## src/rtl/shifter_arbiter.sv

```systemverilog
// Round-robin arbiter that time-shares one combinational 32-bit shifter among
// four valid/ready requesters, with registered operands and a registered result.

module shifter_32 (
    input  logic [31:0] a,
    input  logic [4:0]  b,
    input  logic [1:0]  c,
    output logic [31:0] z
);
    always_comb begin
        case (c)
            2'b10:   z = a >> b;
            2'b11:   z = 32'($signed(a) >>> b);
            default: z = a << b;
        endcase
    end
endmodule

module shifter_arbiter #(
    parameter int NUM_REQ = 4,
    parameter int DATA_W  = 32,
    parameter int CNT_W   = 16
) (
    input  logic                        clk,
    input  logic                        rst,
    input  logic [NUM_REQ-1:0]          req_valid,
    output logic [NUM_REQ-1:0]          req_ready,
    input  logic [NUM_REQ*DATA_W-1:0]   req_a,
    input  logic [NUM_REQ*5-1:0]        req_b,
    input  logic [NUM_REQ*2-1:0]        req_c,
    output logic                        rsp_valid,
    input  logic                        rsp_ready,
    output logic [1:0]                  rsp_id,
    output logic [DATA_W-1:0]           rsp_z,
    output logic [CNT_W-1:0]            op_count
);
    localparam logic [1:0] IDLE = 2'd0;
    localparam logic [1:0] EXEC = 2'd1;
    localparam logic [1:0] RESP = 2'd2;

    logic [1:0]        state_q, state_d;
    logic [1:0]        ptr_q, ptr_d;
    logic [DATA_W-1:0] op_a_q, op_a_d;
    logic [4:0]        op_b_q, op_b_d;
    logic [1:0]        op_c_q, op_c_d;
    logic [1:0]        op_id_q, op_id_d;
    logic              rsp_valid_q, rsp_valid_d;
    logic [1:0]        rsp_id_q, rsp_id_d;
    logic [DATA_W-1:0] rsp_z_q, rsp_z_d;
    logic [CNT_W-1:0]  op_count_q, op_count_d;

    logic              grant_found;
    logic [1:0]        grant_id;
    logic [1:0]        cand;
    logic [DATA_W-1:0] shift_z;

    shifter_32 u_shifter (
        .a (op_a_q),
        .b (op_b_q),
        .c (op_c_q),
        .z (shift_z)
    );

    // Scan from the far end back towards ptr so the nearest valid requester wins.
    always_comb begin
        grant_found = 1'b0;
        grant_id    = ptr_q;
        cand        = ptr_q;
        for (int k = NUM_REQ - 1; k >= 0; k--) begin
            cand = ptr_q + 2'(k);
            if (req_valid[cand]) begin
                grant_found = 1'b1;
                grant_id    = cand;
            end
        end
    end

    always_comb begin
        req_ready = '0;
        if (state_q == IDLE && grant_found && !rst) begin
            req_ready[grant_id] = 1'b1;
        end
    end

    always_comb begin
        state_d     = state_q;
        ptr_d       = ptr_q;
        op_a_d      = op_a_q;
        op_b_d      = op_b_q;
        op_c_d      = op_c_q;
        op_id_d     = op_id_q;
        rsp_valid_d = rsp_valid_q;
        rsp_id_d    = rsp_id_q;
        rsp_z_d     = rsp_z_q;
        op_count_d  = op_count_q;
        case (state_q)
            IDLE: begin
                if (grant_found) begin
                    op_a_d  = req_a[DATA_W*grant_id +: DATA_W];
                    op_b_d  = req_b[5*grant_id +: 5];
                    op_c_d  = req_c[2*grant_id +: 2];
                    op_id_d = grant_id;
                    state_d = EXEC;
                end
            end
            EXEC: begin
                rsp_z_d     = shift_z;
                rsp_id_d    = op_id_q;
                rsp_valid_d = 1'b1;
                state_d     = RESP;
            end
            RESP: begin
                if (rsp_ready) begin
                    rsp_valid_d = 1'b0;
                    op_count_d  = op_count_q + {{(CNT_W-1){1'b0}}, 1'b1};
                    ptr_d       = rsp_id_q + 2'd1;
                    state_d     = IDLE;
                end
            end
            default: state_d = IDLE;
        endcase
    end

    always_ff @(posedge clk) begin
        if (rst) begin
            state_q     <= IDLE;
            ptr_q       <= 2'd0;
            op_a_q      <= '0;
            op_b_q      <= '0;
            op_c_q      <= '0;
            op_id_q     <= '0;
            rsp_valid_q <= 1'b0;
            rsp_id_q    <= '0;
            rsp_z_q     <= '0;
            op_count_q  <= '0;
        end else begin
            state_q     <= state_d;
            ptr_q       <= ptr_d;
            op_a_q      <= op_a_d;
            op_b_q      <= op_b_d;
            op_c_q      <= op_c_d;
            op_id_q     <= op_id_d;
            rsp_valid_q <= rsp_valid_d;
            rsp_id_q    <= rsp_id_d;
            rsp_z_q     <= rsp_z_d;
            op_count_q  <= op_count_d;
        end
    end

    assign rsp_valid = rsp_valid_q;
    assign rsp_id    = rsp_id_q;
    assign rsp_z     = rsp_z_q;
    assign op_count  = op_count_q;
endmodule

```

## config.mk

```make
export PLATFORM = ihp-sg13g2
export DESIGN_NAME = shifter_arbiter
export DESIGN_NICKNAME = d
export VERILOG_FILES = /design/src/rtl/shifter_arbiter.sv
export SDC_FILE = /design/constraint.sdc
export NUM_CORES = 1
export LEC_CHECK = 0
export BUFFER_PORTS_ARGS = -buffer_cell sg13g2_buf_2
export CAP_MARGIN = 25
export CORE_AREA = 22 22 177 257
export CTS_BUF_LIST = sg13g2_buf_8 sg13g2_buf_16
export CTS_CLUSTER_SIZE = 6
export DETAILED_ROUTE_END_ITERATION = 10
export DIE_AREA = 0 0 199 279
export PLACE_DENSITY = 0.72
export SLEW_MARGIN = 40
export SYNTH_ARGS = -nofsm -noshare
export SYNTH_HDL_FRONTEND = slang
export SYNTH_SLANG_ARGS = --single-unit
```

## constraint.sdc

```tcl
create_clock -name clk -period 1.4 [get_ports clk]
set_input_delay 0 -clock clk [delete_from_list [all_inputs] [get_ports clk]]
set_output_delay 0 -clock clk [all_outputs]
set_load 0.005 [all_outputs]
```

After elaboration in Yosys (flattened, before gate mapping)
Cells that the tools add are included.
{ "totals": {"reg_bits": 96, "ramBits": 0, "n_memories": 0, "in_bits": 163, "out_inout_bits": 55, "romBits": 0, "latchBits": 0, "word_cells": 69} }
{ "classes": {"addsub": 5, "n_div": 0, "reduce_logical": 10, "eq_ne": 6, "shifts": 6, "n_mul": 1, "n_lt_le_gt_ge": 6, "bitwise_logic": 0, "muxes": 25} }
{ "op_table": {"columns": ["cell", "count"], "rows": [
  ["$shiftx 128x8->32", 1],
  ["$pmux 32 s2", 1],
  ["$shl 32x5->32", 1],
  ["$shr 32x5->32", 1],
  ["$sshr 32x5->32", 1],
  ["$shiftx 20x6->5", 1],
  ["$add 16x1->16 const B", 1],
  ["$lt 2x3->1 const B", 5],
  ["$mux 2", 6],
  ["$mux 1", 10],
  ["$bmux 1 s2", 4],
  ["$reduce_and 2->1", 4],
  ["$shiftx 8x4->2", 1],
  ["$eq 2x2->1 const B", 3],
  ["$pmux 2 s3", 1],
  ["$mul 3x2->5 const A", 1],
  ["$add 2x1->2 const B", 2],
  ["$add 2x2->2 const B", 2],
  ["$mux 4", 1],
  ["$ne 2x2->1 const B", 2],
  ["$logic_and 1x1->1", 3],
  ["$demux 1 s2", 1],
  ["$eq 2x1->1 const B", 1],
  ["$ge 2x1->1 const B", 1],
  ["other kinds (4)", 4]
]} }

Longest topological paths before layout
Gate-level depths: netlist (run 1).
{ "logic_depth": {"word_depth": 12, "ltp_mapped": 10, "depth_no_buf": 6} }

By module
A second synthesis (run 1) with hierarchy kept.
{ "unflattened": {"cells_unflattened": 1023, "hier_area_um2": 16280.5} }
{ "modules_own_cells": {"columns": ["mod", "cells_each", "seq_area_each_um2", "instances", "area_per_inst_um2"], "rows": [
  ["shifter_arbiter", 547, 4702.9, 1, 9324.8],
  ["shifter_32", 476, 0.0, 1, 6955.7]
]} }

Worst setup path before layout (run 1)
OpenSTA, ideal clock, no wires.
{ "synth_timing": {"path_type": "reg2reg", "startpoint": "register op_b_q[1]", "endpoint": "register rsp_z_q[12] (netlist: rsp_z[12])", "synth_period_minus_slack_ps": 1255, "setup_time_ps": 126, "path_slack_ps": 145, "t_required_ps": 1274, "path_stages_with_launch": 9, "path_buffers": 4, "arrival_time_ps": 1129, "path_cell_list": "dfrbpq_1 buf_8 buf_4 buf_8 buf_2 mux4_1 a221oi_1 a21o_1 o21ai_1"} }
{ "synth_via": {"elab_chain_cells": 2, "elab_cells_between_ends": 4, "classes_between": "shift: 3; mux: 1"} }
{ "synth_lines": {"columns": ["item", "line_no", "source"], "rows": [
  ["from (decl)", "44", "logic [4:0] op_b_q, op_b_d;"],
  ["from (signal assigned)", "140", "op_b_q <= op_b_d;"],
  ["$shl 32x5->32 (tied with other cells)", "14", "default: z = a << b;"],
  ["$pmux 32 s2 *", "11", "case (c)"],
  ["to (signal assigned)", "145", "rsp_z_q <= rsp_z_d;"],
  ["to (decl)", "49", "logic [DATA_W-1:0] rsp_z_q, rsp_z_d;"]
]} }
Mark *: on every way between the ends. The rest lies on a longest branch, timed or not.
A chain may end at the register's enable or synchronous reset.

Worst setup path after layout (run 1)
{ "layout_timing": {"startpoint": "register op_b_q[1]", "endpoint": "register rsp_z_q[10] (netlist: rsp_z[10])"} }
Same word-level chain as after synthesis.

==> metrics, run 1 <==
status finished, violations left; failing checks max-fanout violations, negative setup slack; Netlist cell types 36; Metal4 WL 7340 um; total number of vias 11700; Setup Skew 0.00569 ns; worst slack, placed -0.152 ns; Diodes inserted 0; Iter 0 DRT Violations 964; Die ar. 0.0555 mm2; CTS Buf Count 17; Setup WS post-layout -0.0544 ns; most frequent cells in the layout buf_2, buf_1, mux2_1; Worst Hold Class input port to flop; total negative setup slack -0.0730 ns; First-pass DRT Iterations 5; period utilisation layout 104%; Worst-path clk slew 0.03 ns; largest net degree at the start of global routing 17; syn avg cell area 16.2 um2; # DRC 0; Yosys reg bits 96; final std cells w/o fill 1772; vias in the first global route 11200; antenna violations before repair 0; H-tree levels 4; top post-synthesis cells by area dfrbpq_1, mux2_1, mux4_1; final slew viol count 0; WS Path Type flop to flop; Via density 6.61; clk buf depth 2; Synth-to-Final Area Change 43.8%; Slew Limit Headroom 89.1%; Util after Layout 71.7%; warnings from Yosys 1; post-route ant nets 0; dpl cells 1605; RD Place Congestion 0.624; top-area cell type share of the netlist area 26.5%; I/O pin count 218; CTS root buf buf_8; RSZ-0062 raised after global routing yes; Tot GR Track Use 13.4%; Nets 1937; IO buf count 217; n_taps 0; proportion of layout cells with a drive suffix above 1 23.4%; Clock Latency Late Sink 0.30 ns; TritonCTS clock tree built; Seq/Total Area, Yosys 26.5%; P_leak 857 nW; startpoint types flop; post-synth design cell area 0.0178 mm2; drt wl/cell 32.4 um; area leader, netlist dfrbpq_1; Post-DP Area 0.0222 mm2; PD cells 457 mW/mm2; worst slew pin tran 0.273 ns; Post-DP HPWL 43000 um; hold_ws 0.0261 ns; crit path capture type flop; core area 0.0356 mm2; row count 61; Post-synth top flop dfrbpq_1; Metal2 WL 28000 um; Hold Fails Final Rpt 0; Syn Inst Count 1098; final WL 57400 um; critical path required time 1.56 ns; overall power 11.7 mW; fin crit period 1.45 ns; chip height 279 um; Initial Util 49.8%; max-fanout violation count 1; Final Cell Area 0.0256 mm2; most common cell after layout, fill and taps aside buf_2; Peak VDD IR 19.5 mV; Die W 199 um; # fillers 1591; final setup vio count 3; CP max FO 8; Peak Freq 688 MHz; max capacitance violation total 0; Data arrival, critical path 1.62 ns; Overflow after GRT 0; first-pass GRT wire length 82800 um; CTS Sinks 96; Metal3 wire len 21900 um
registers in the layout (all words and copies together), names as in the netlist:
register,flops
rsp_valid,1
rsp_id,2
op_id_q,2
rsp_z,32
ptr_q,2
state_q,2
op_b_q,5
op_a_q,32
op_c_q,2
op_count,16
synthesized netlist by cell type (all sizes together) (8+ instances only):
cell    count
dfrbpq     96
nor2       68
a221oi     33
or2         8
mux4       65
nor2b      20
a21oi      53
nor3       18
inv        24
a21o       10
and2       25
nand4      10
mux2      182
a22oi      76
o21ai      61
xor2        8
xnor2       9
nand2     130
buf       140
nand3      13
nand2b     24
layout make-up:
type / count / area [um2] / area share, %
repair buffers: 702 / 7750 / 30.3
flip-flops and latches: 96 / 4710 / 18.4
clock buffers: 17 / 749 / 2.93
tie cells: 96 / 697 / 2.73
multi-input cells: 837 / 11500 / 45.1
inverters: 24 / 134 / 0.525
what timing repair did:
action	CTS	global route
hold buffers	115	0
pin swaps	7	40
setup endpoints to repair	47	49
cloned	0	0
hold endpoints to repair	37	0
gates resized for setup	24	66
setup buffers	3	33
routing by layer:
layer | track usage (%) | share of wire [%] | vias to the layer above
Metal1 | - | - | 5431
Metal2 | 34.9 | 49 | 5472
Metal3 | 18.0 | 38 | 789
Metal4 | 3.00 | 13 | 26
Metal5 | 0 | 0.29 | -
kinds of logic after synthesis:
logic type | synth area share, %
other cells | 0.0409
mux | 32.5
flops | 26.5
simple gates | 16.3
buf+inv | 9.39
compound gates | 13.9
xor+xnor | 1.39
path summary, 6_finish.rpt:
check                                 from    endpoint  slack [ns]  depth (start not counted)
worst max-delay path             op_b_q[1]   rsp_z[10]       -0.05                          8
worst min-delay path             req_a[60]  op_a_q[28]        0.03                          4
worst max register to register   op_b_q[1]   rsp_z[10]       -0.05                          8
worst min register to register  op_a_q[12]  op_a_q[12]        0.29                          2
report_power, final:
part	total, mW	switching [mW]	internal [mW]
Clock	2.58	0.873	1.71
Combinational	4.78	2.17	2.61
Sequential	4.30	0.235	4.06
worst max-delay path, stage by stage (launching register included):
cell,delay [ns]
dfrbpq_2,0.23
buf_8,0.12
buf_16,0.08
mux2_1,0.16
a221oi_1,0.15
nand3b_1,0.13
a21oi_2,0.06
a221oi_1,0.26
a221oi_1,0.13
No activity file was read; power rests on OpenSTA's default activity.
==> inputs of run 2 (changes only) <==
MAX_ROUTING_LAYER = Metal4   (was not set)
PLACE_DENSITY = not set   (was 0.72)
PLACE_DENSITY_LB_ADDON = 0.15   (was not set)
==> metrics, run 2 (synthesis gave the netlist of run 1 again) <==
WS Path Type flop to flop; H-tree levels 4 (unchanged); First-pass DRT Iterations 4 (-1); CTS Sinks 96 (unchanged); min-delay src req_a[118]; Via density 6.59 (-0.29%); Slew Limit Headroom 86.8% (-2.3 points); Peak Freq 685 MHz (-0.43%); largest net degree at the start of global routing 17 (unchanged); most common cell after layout, fill and taps aside buf_2; crit path capture type flop; vias in the first global route 11200 (-0.20%); Setup Skew 0.00667 ns (+0.000984 ns); first-pass GRT wire length 84100 um (+1.5%); worst path cell trace buf_8 > buf_16 > buf_2 > mux2_1 > a22oi_1 > buf_1 > nand2_2 > a22oi_1 > a221oi_1; I/O pin count 218 (unchanged); post-route ant nets 0 (unchanged); Nets 1921 (-0.83%); Initial Util 49.8% (unchanged); worst slew pin tran 0.331 ns (+0.0580 ns); Peak VDD IR 17.8 mV (-8.5%); kind of cell adding the most delay to the critical path compound AO/OA/AOI/OAI gates; r2r worst-path depth 9 (+1); R2R Path Start op_b_q[1]; final slew viol count 0 (unchanged); Critical Path Max Stage Delay 0.25 ns (about the same); hold_ws -0.00382 ns (-0.0299 ns); final WL 58400 um (+1.7%); Post-DP Area 0.0221 mm2 (-0.73%); clk buf depth 2 (unchanged); Data arrival, critical path 1.62 ns (about the same); Diodes inserted 0 (unchanged); row count 61 (unchanged); Iter 0 DRT Violations 1072 (+11%); crit path launch op_b_q[1]; max capacitance violation total 0 (unchanged); drt wl/cell 33.3 um (+2.6%); total negative setup slack -0.338 ns (-0.265 ns); CP max FO 6 (-2); cell mode on critical path a22oi_1; Final Cell Area 0.0256 mm2 (+0.21%); max-fanout violation count 1 (unchanged); RD Place Congestion 0.823 (+32%); fin crit period 1.46 ns (+0.00628 ns); critical path required time 1.56 ns (about the same); CP max-delay cell dfrbpq_2; Die ar. 0.0555 mm2 (unchanged); final setup vio count 19 (+16); Hold Crit Depth 4 (unchanged); IO buf count 217 (unchanged); RSZ-0062 raised after global routing yes; RR Endpoint rsp_z[7]; Tot GR Track Use 18.8% (+5.4 points); Worst-path clk slew 0.03 ns (about the same); # DRC 0 (unchanged); failing checks negative hold slack, max-fanout violations, negative setup slack; Post-DP HPWL 43700 um (+1.5%); antenna violations before repair 0 (unchanged); Worst Hold Class input port to flop; hold worst-path end op_a_q[22]; Overflow after GRT 0 (unchanged); Clock Latency Late Sink 0.30 ns (about the same); PD cells 465 mW/mm2 (+1.9%); chip height 279 um (unchanged); # fillers 1628 (+2.3%); worst reg2reg setup slack -0.06 ns (about the same); proportion of layout cells with a drive suffix above 1 25.1% (+1.7 points); Die W 199 um (unchanged); most frequent cells in the layout buf_2, buf_1, mux2_1; P_leak 854 nW (-0.34%); period utilisation layout 104% (+0.45 points); startpoint types flop; CP bufs+invs 4 (+2); core area 0.0356 mm2 (unchanged); CTS Buf Count 17 (unchanged); total number of vias 11600 (-1.2%); n_taps 0 (unchanged); overall power 11.9 mW (+2.1%); Hold Fails Final Rpt 1 (+1); TritonCTS clock tree built; Setup WS post-layout -0.0607 ns (-0.00628 ns); Synth-to-Final Area Change 44.1%; worst slack, placed -0.149 ns (+0.00279 ns); status finished, violations left; CTS root buf buf_8
run 2: worst max-delay path by stage:
stage / end / slack [ns] / cells past startpoint
floorplan: rsp_z[12] / 0.14 / 8
global route: rsp_z[25] / -0.13 / 8
global placement: rsp_z[25] / -0.13 / 8
CTS: rsp_z[29] / -0.04 / 6
finish: rsp_z[7] / -0.06 / 9
detailed placement: rsp_z[25] / -0.15 / 8
run 2: final cells by class:
| cell class | instances | area (um2) | share of cell area, % |
|---|---|---|---|
| Inverter | 24 | 140 | 0.546 |
| Sequential cell | 96 | 4710 | 18.4 |
| Clock buffer | 17 | 749 | 2.93 |
| Tie cell | 96 | 697 | 2.72 |
| Multi-Input combinational cell | 837 | 11600 | 45.1 |
| Timing Repair Buffer | 686 | 7750 | 30.3 |
run 2: per-layer routing:
layer	GRT usage, %	wire length, um	vias to the layer above
Metal4	3.13	7900	0
Metal3	18.7	23100	787
Metal2	34.6	27400	5389
Metal1	-	-	5402
Metal5	-	0	-
run 2: worst reg2reg max path: stages, from the launching register on:
cell and delay [ns]:
dfrbpq_2 0.25, buf_8 0.13, buf_16 0.09, buf_2 0.07, mux2_1 0.16, a22oi_1 0.14, buf_1 0.11, nand2_2 0.06
a22oi_1 0.18, a221oi_1 0.13
run 2: stage by stage:
| step | std cells | util, % |
|---|---|---|
| finish | 1756 | 71.8 |
| global route | 1756 | 71.8 |
| CTS | 1729 | 69.5 |
| detailed placement | 1601 | 61.9 |
| global placement | 1601 | 61.9 |
| floorplan | 1193 | - |
run 2: report_power, final:
group	internal (mW)	switching (mW)
combinational	2.72	2.26
clock	1.71	0.923
sequential	4.06	0.237
run 2: what timing repair did:
action | in CTS | in global routing
hold buffers | 91 | 1
pin swaps | 23 | 105
endpoints found under the setup margin | 60 | 70
setup buffers | 21 | 27
gates resized for setup | 58 | 91
hold endpoints to repair | 32 | 1
==> inputs of run 3 (changes only) <==
CTS_BUF_LIST = sg13g2_buf_8   (was sg13g2_buf_8 sg13g2_buf_16)
==> metrics, run 3 (synthesis gave the netlist of run 1 again) <==
max capacitance violation total 0 (unchanged); # DRC 0 (unchanged); CTS root buf buf_8; status finished, violations left; worst reg2reg setup slack -0.06 ns (about the same); CP max FO 6 (unchanged); I/O pin count 218 (unchanged); Iter 0 DRT Violations 965 (-10%); IO buf count 217 (unchanged); row count 61 (unchanged); clk buf depth 2 (unchanged); Post-DP HPWL 43700 um (unchanged); startpoint types flop; TritonCTS clock tree built; hold_ws 0.0427 ns (+0.0465 ns); Hold Fails Final Rpt 0 (-1); Critical Path Max Stage Delay 0.26 ns (about the same); core area 0.0356 mm2 (unchanged); RSZ-0062 raised after global routing yes; Data arrival, critical path 1.57 ns (-0.05 ns); post-route ant nets 0 (unchanged); Worst-path clk slew 0.04 ns (about the same); Via density 6.49 (-1.6%); min-delay src req_a[91]; final slew viol count 0 (unchanged); Tot GR Track Use 17.1% (-1.7 points); Die W 199 um (unchanged); most common cell after layout, fill and taps aside buf_2; Hold Crit Depth 4 (unchanged); Clock Latency Late Sink 0.24 ns (-0.06 ns); worst slack, placed -0.149 ns (unchanged); Metal3 wire len 21900 um (-5.5%); critical path required time 1.51 ns (-0.05 ns); vias in the first global route 10600 (-5.2%); PD cells 451 mW/mm2 (-3.1%); Synth-to-Final Area Change 35.0%; failing checks max-fanout violations, negative setup slack; R2R Path Start op_b_q[1]; P_leak 903 nW (+5.7%); Overflow after GRT 0 (unchanged); max-fanout violation count 1 (unchanged); RR Endpoint rsp_z[30]; r2r worst-path depth 7 (-2); hold worst-path end op_a_q[27]; cell mode on critical path mux2_1; fin crit period 1.46 ns (-0.00550 ns); Peak VDD IR 10.1 mV (-44%); period utilisation layout 104% (-0.39 points); CTS Buf Count 17 (unchanged); Nets 1845 (-4.0%); proportion of layout cells with a drive suffix above 1 26.5% (+1.4 points); antenna violations before repair 0 (unchanged); drt wl/cell 31.8 um (-4.5%); Peak Freq 687 MHz (+0.38%); CP max-delay cell mux4_1; chip height 279 um (unchanged); crit path capture type flop; first-pass GRT wire length 76800 um (-8.7%); RD Place Congestion 0.823 (unchanged); largest net degree at the start of global routing 17 (unchanged); final WL 53400 um (-8.6%); Setup WS post-layout -0.0552 ns (+0.00550 ns); Die ar. 0.0555 mm2 (unchanged); Diodes inserted 0 (unchanged); Metal4 WL 6490 um (-18%); final setup vio count 13 (-6); Slew Limit Headroom 87.5% (+0.66 points); n_taps 0 (unchanged); Initial Util 49.8% (unchanged); crit path launch op_b_q[1]; Metal2 WL 25000 um (-8.6%); CP bufs+invs 2 (-2); Setup Skew 0.00823 ns (+0.00156 ns); worst slew pin tran 0.314 ns (-0.0166 ns); Worst Hold Class input port to flop; WS Path Type flop to flop; First-pass DRT Iterations 5 (+1); H-tree levels 4 (unchanged); kind of cell adding the most delay to the critical path multiplexers; worst path cell trace buf_8 > buf_16 > mux2_1 > mux4_1 > mux2_1 > a221oi_1 > a21oi_1; CTS Sinks 96 (unchanged); most frequent cells in the layout buf_2, buf_1, mux2_1; total number of vias 10900 (-5.8%)
## run 3: cell count changes in the layout (fill, tap and decap cells not counted), moves of 3 or more
cell,change
buf_1,+9
buf_16,-14
buf_2,+3
buf_8,+16
dlygate4sd3_1,-91
nor2_1,-3
nor2_2,+3
## run 3: final cells by class
class	instances	area, um2
clock buffer	17	401
multi-input combinational	837	11600
inverter	24	138
tie	96	697
sequential	96	4710
fill	1811	11700
timing repair buffer	610	6470
## run 3: through the flow
stage                     area, um2  setup TNS (ns)  power [mW]  utilization (%)  cells
final                         24000          -0.267        10.8             67.3   1680
after global routing          24000           -2.86        11.2             67.3   1680
after CTS                     22900          -0.180        10.4             64.4   1644
after detailed placement      22100           -2.43        8.57             61.9   1601
after global placement        22100           -1.48        8.52             61.9   1601
after floorplan               18500               0        6.99                -   1193
## run 3: worst max-delay path by stage
stage                           end  slack [ns]  cells after the start
final                     rsp_z[30]       -0.06                      7
after global routing      rsp_z[16]       -0.10                      8
after CTS                 rsp_z[30]       -0.04                      7
after detailed placement  rsp_z[25]       -0.15                      8
after global placement    rsp_z[25]       -0.13                      8
after floorplan           rsp_z[12]        0.14                      8
## run 3: worst min-delay path: stages
cell	delay (ns)
buf_2	0.05
mux2_1	0.08
a22oi_1	0.06
nand2_1	0.03
## run 3: per-layer routing
metal   vias up  GRT usage, %  share of wire (%)
Metal3      640          17.7                 41
Metal5        -             -                  0
Metal2     5009          30.9                 47
Metal4        0          2.55                 12
Metal1     5255             -                  -
## run 3: power breakdown
| group | switching (mW) | internal [mW] |
|---|---|---|
| registers | 0.240 | 4.06 |
| clock network | 0.784 | 0.887 |
| logic | 2.20 | 2.64 |
## run 3: timing repair
action	in CTS	in global routing
pin swaps	26	123
resized for setup	56	103
setup buffers	25	37
endpoints found under the hold margin	1	0
setup endpoints to repair	58	69
hold buffers	1	0
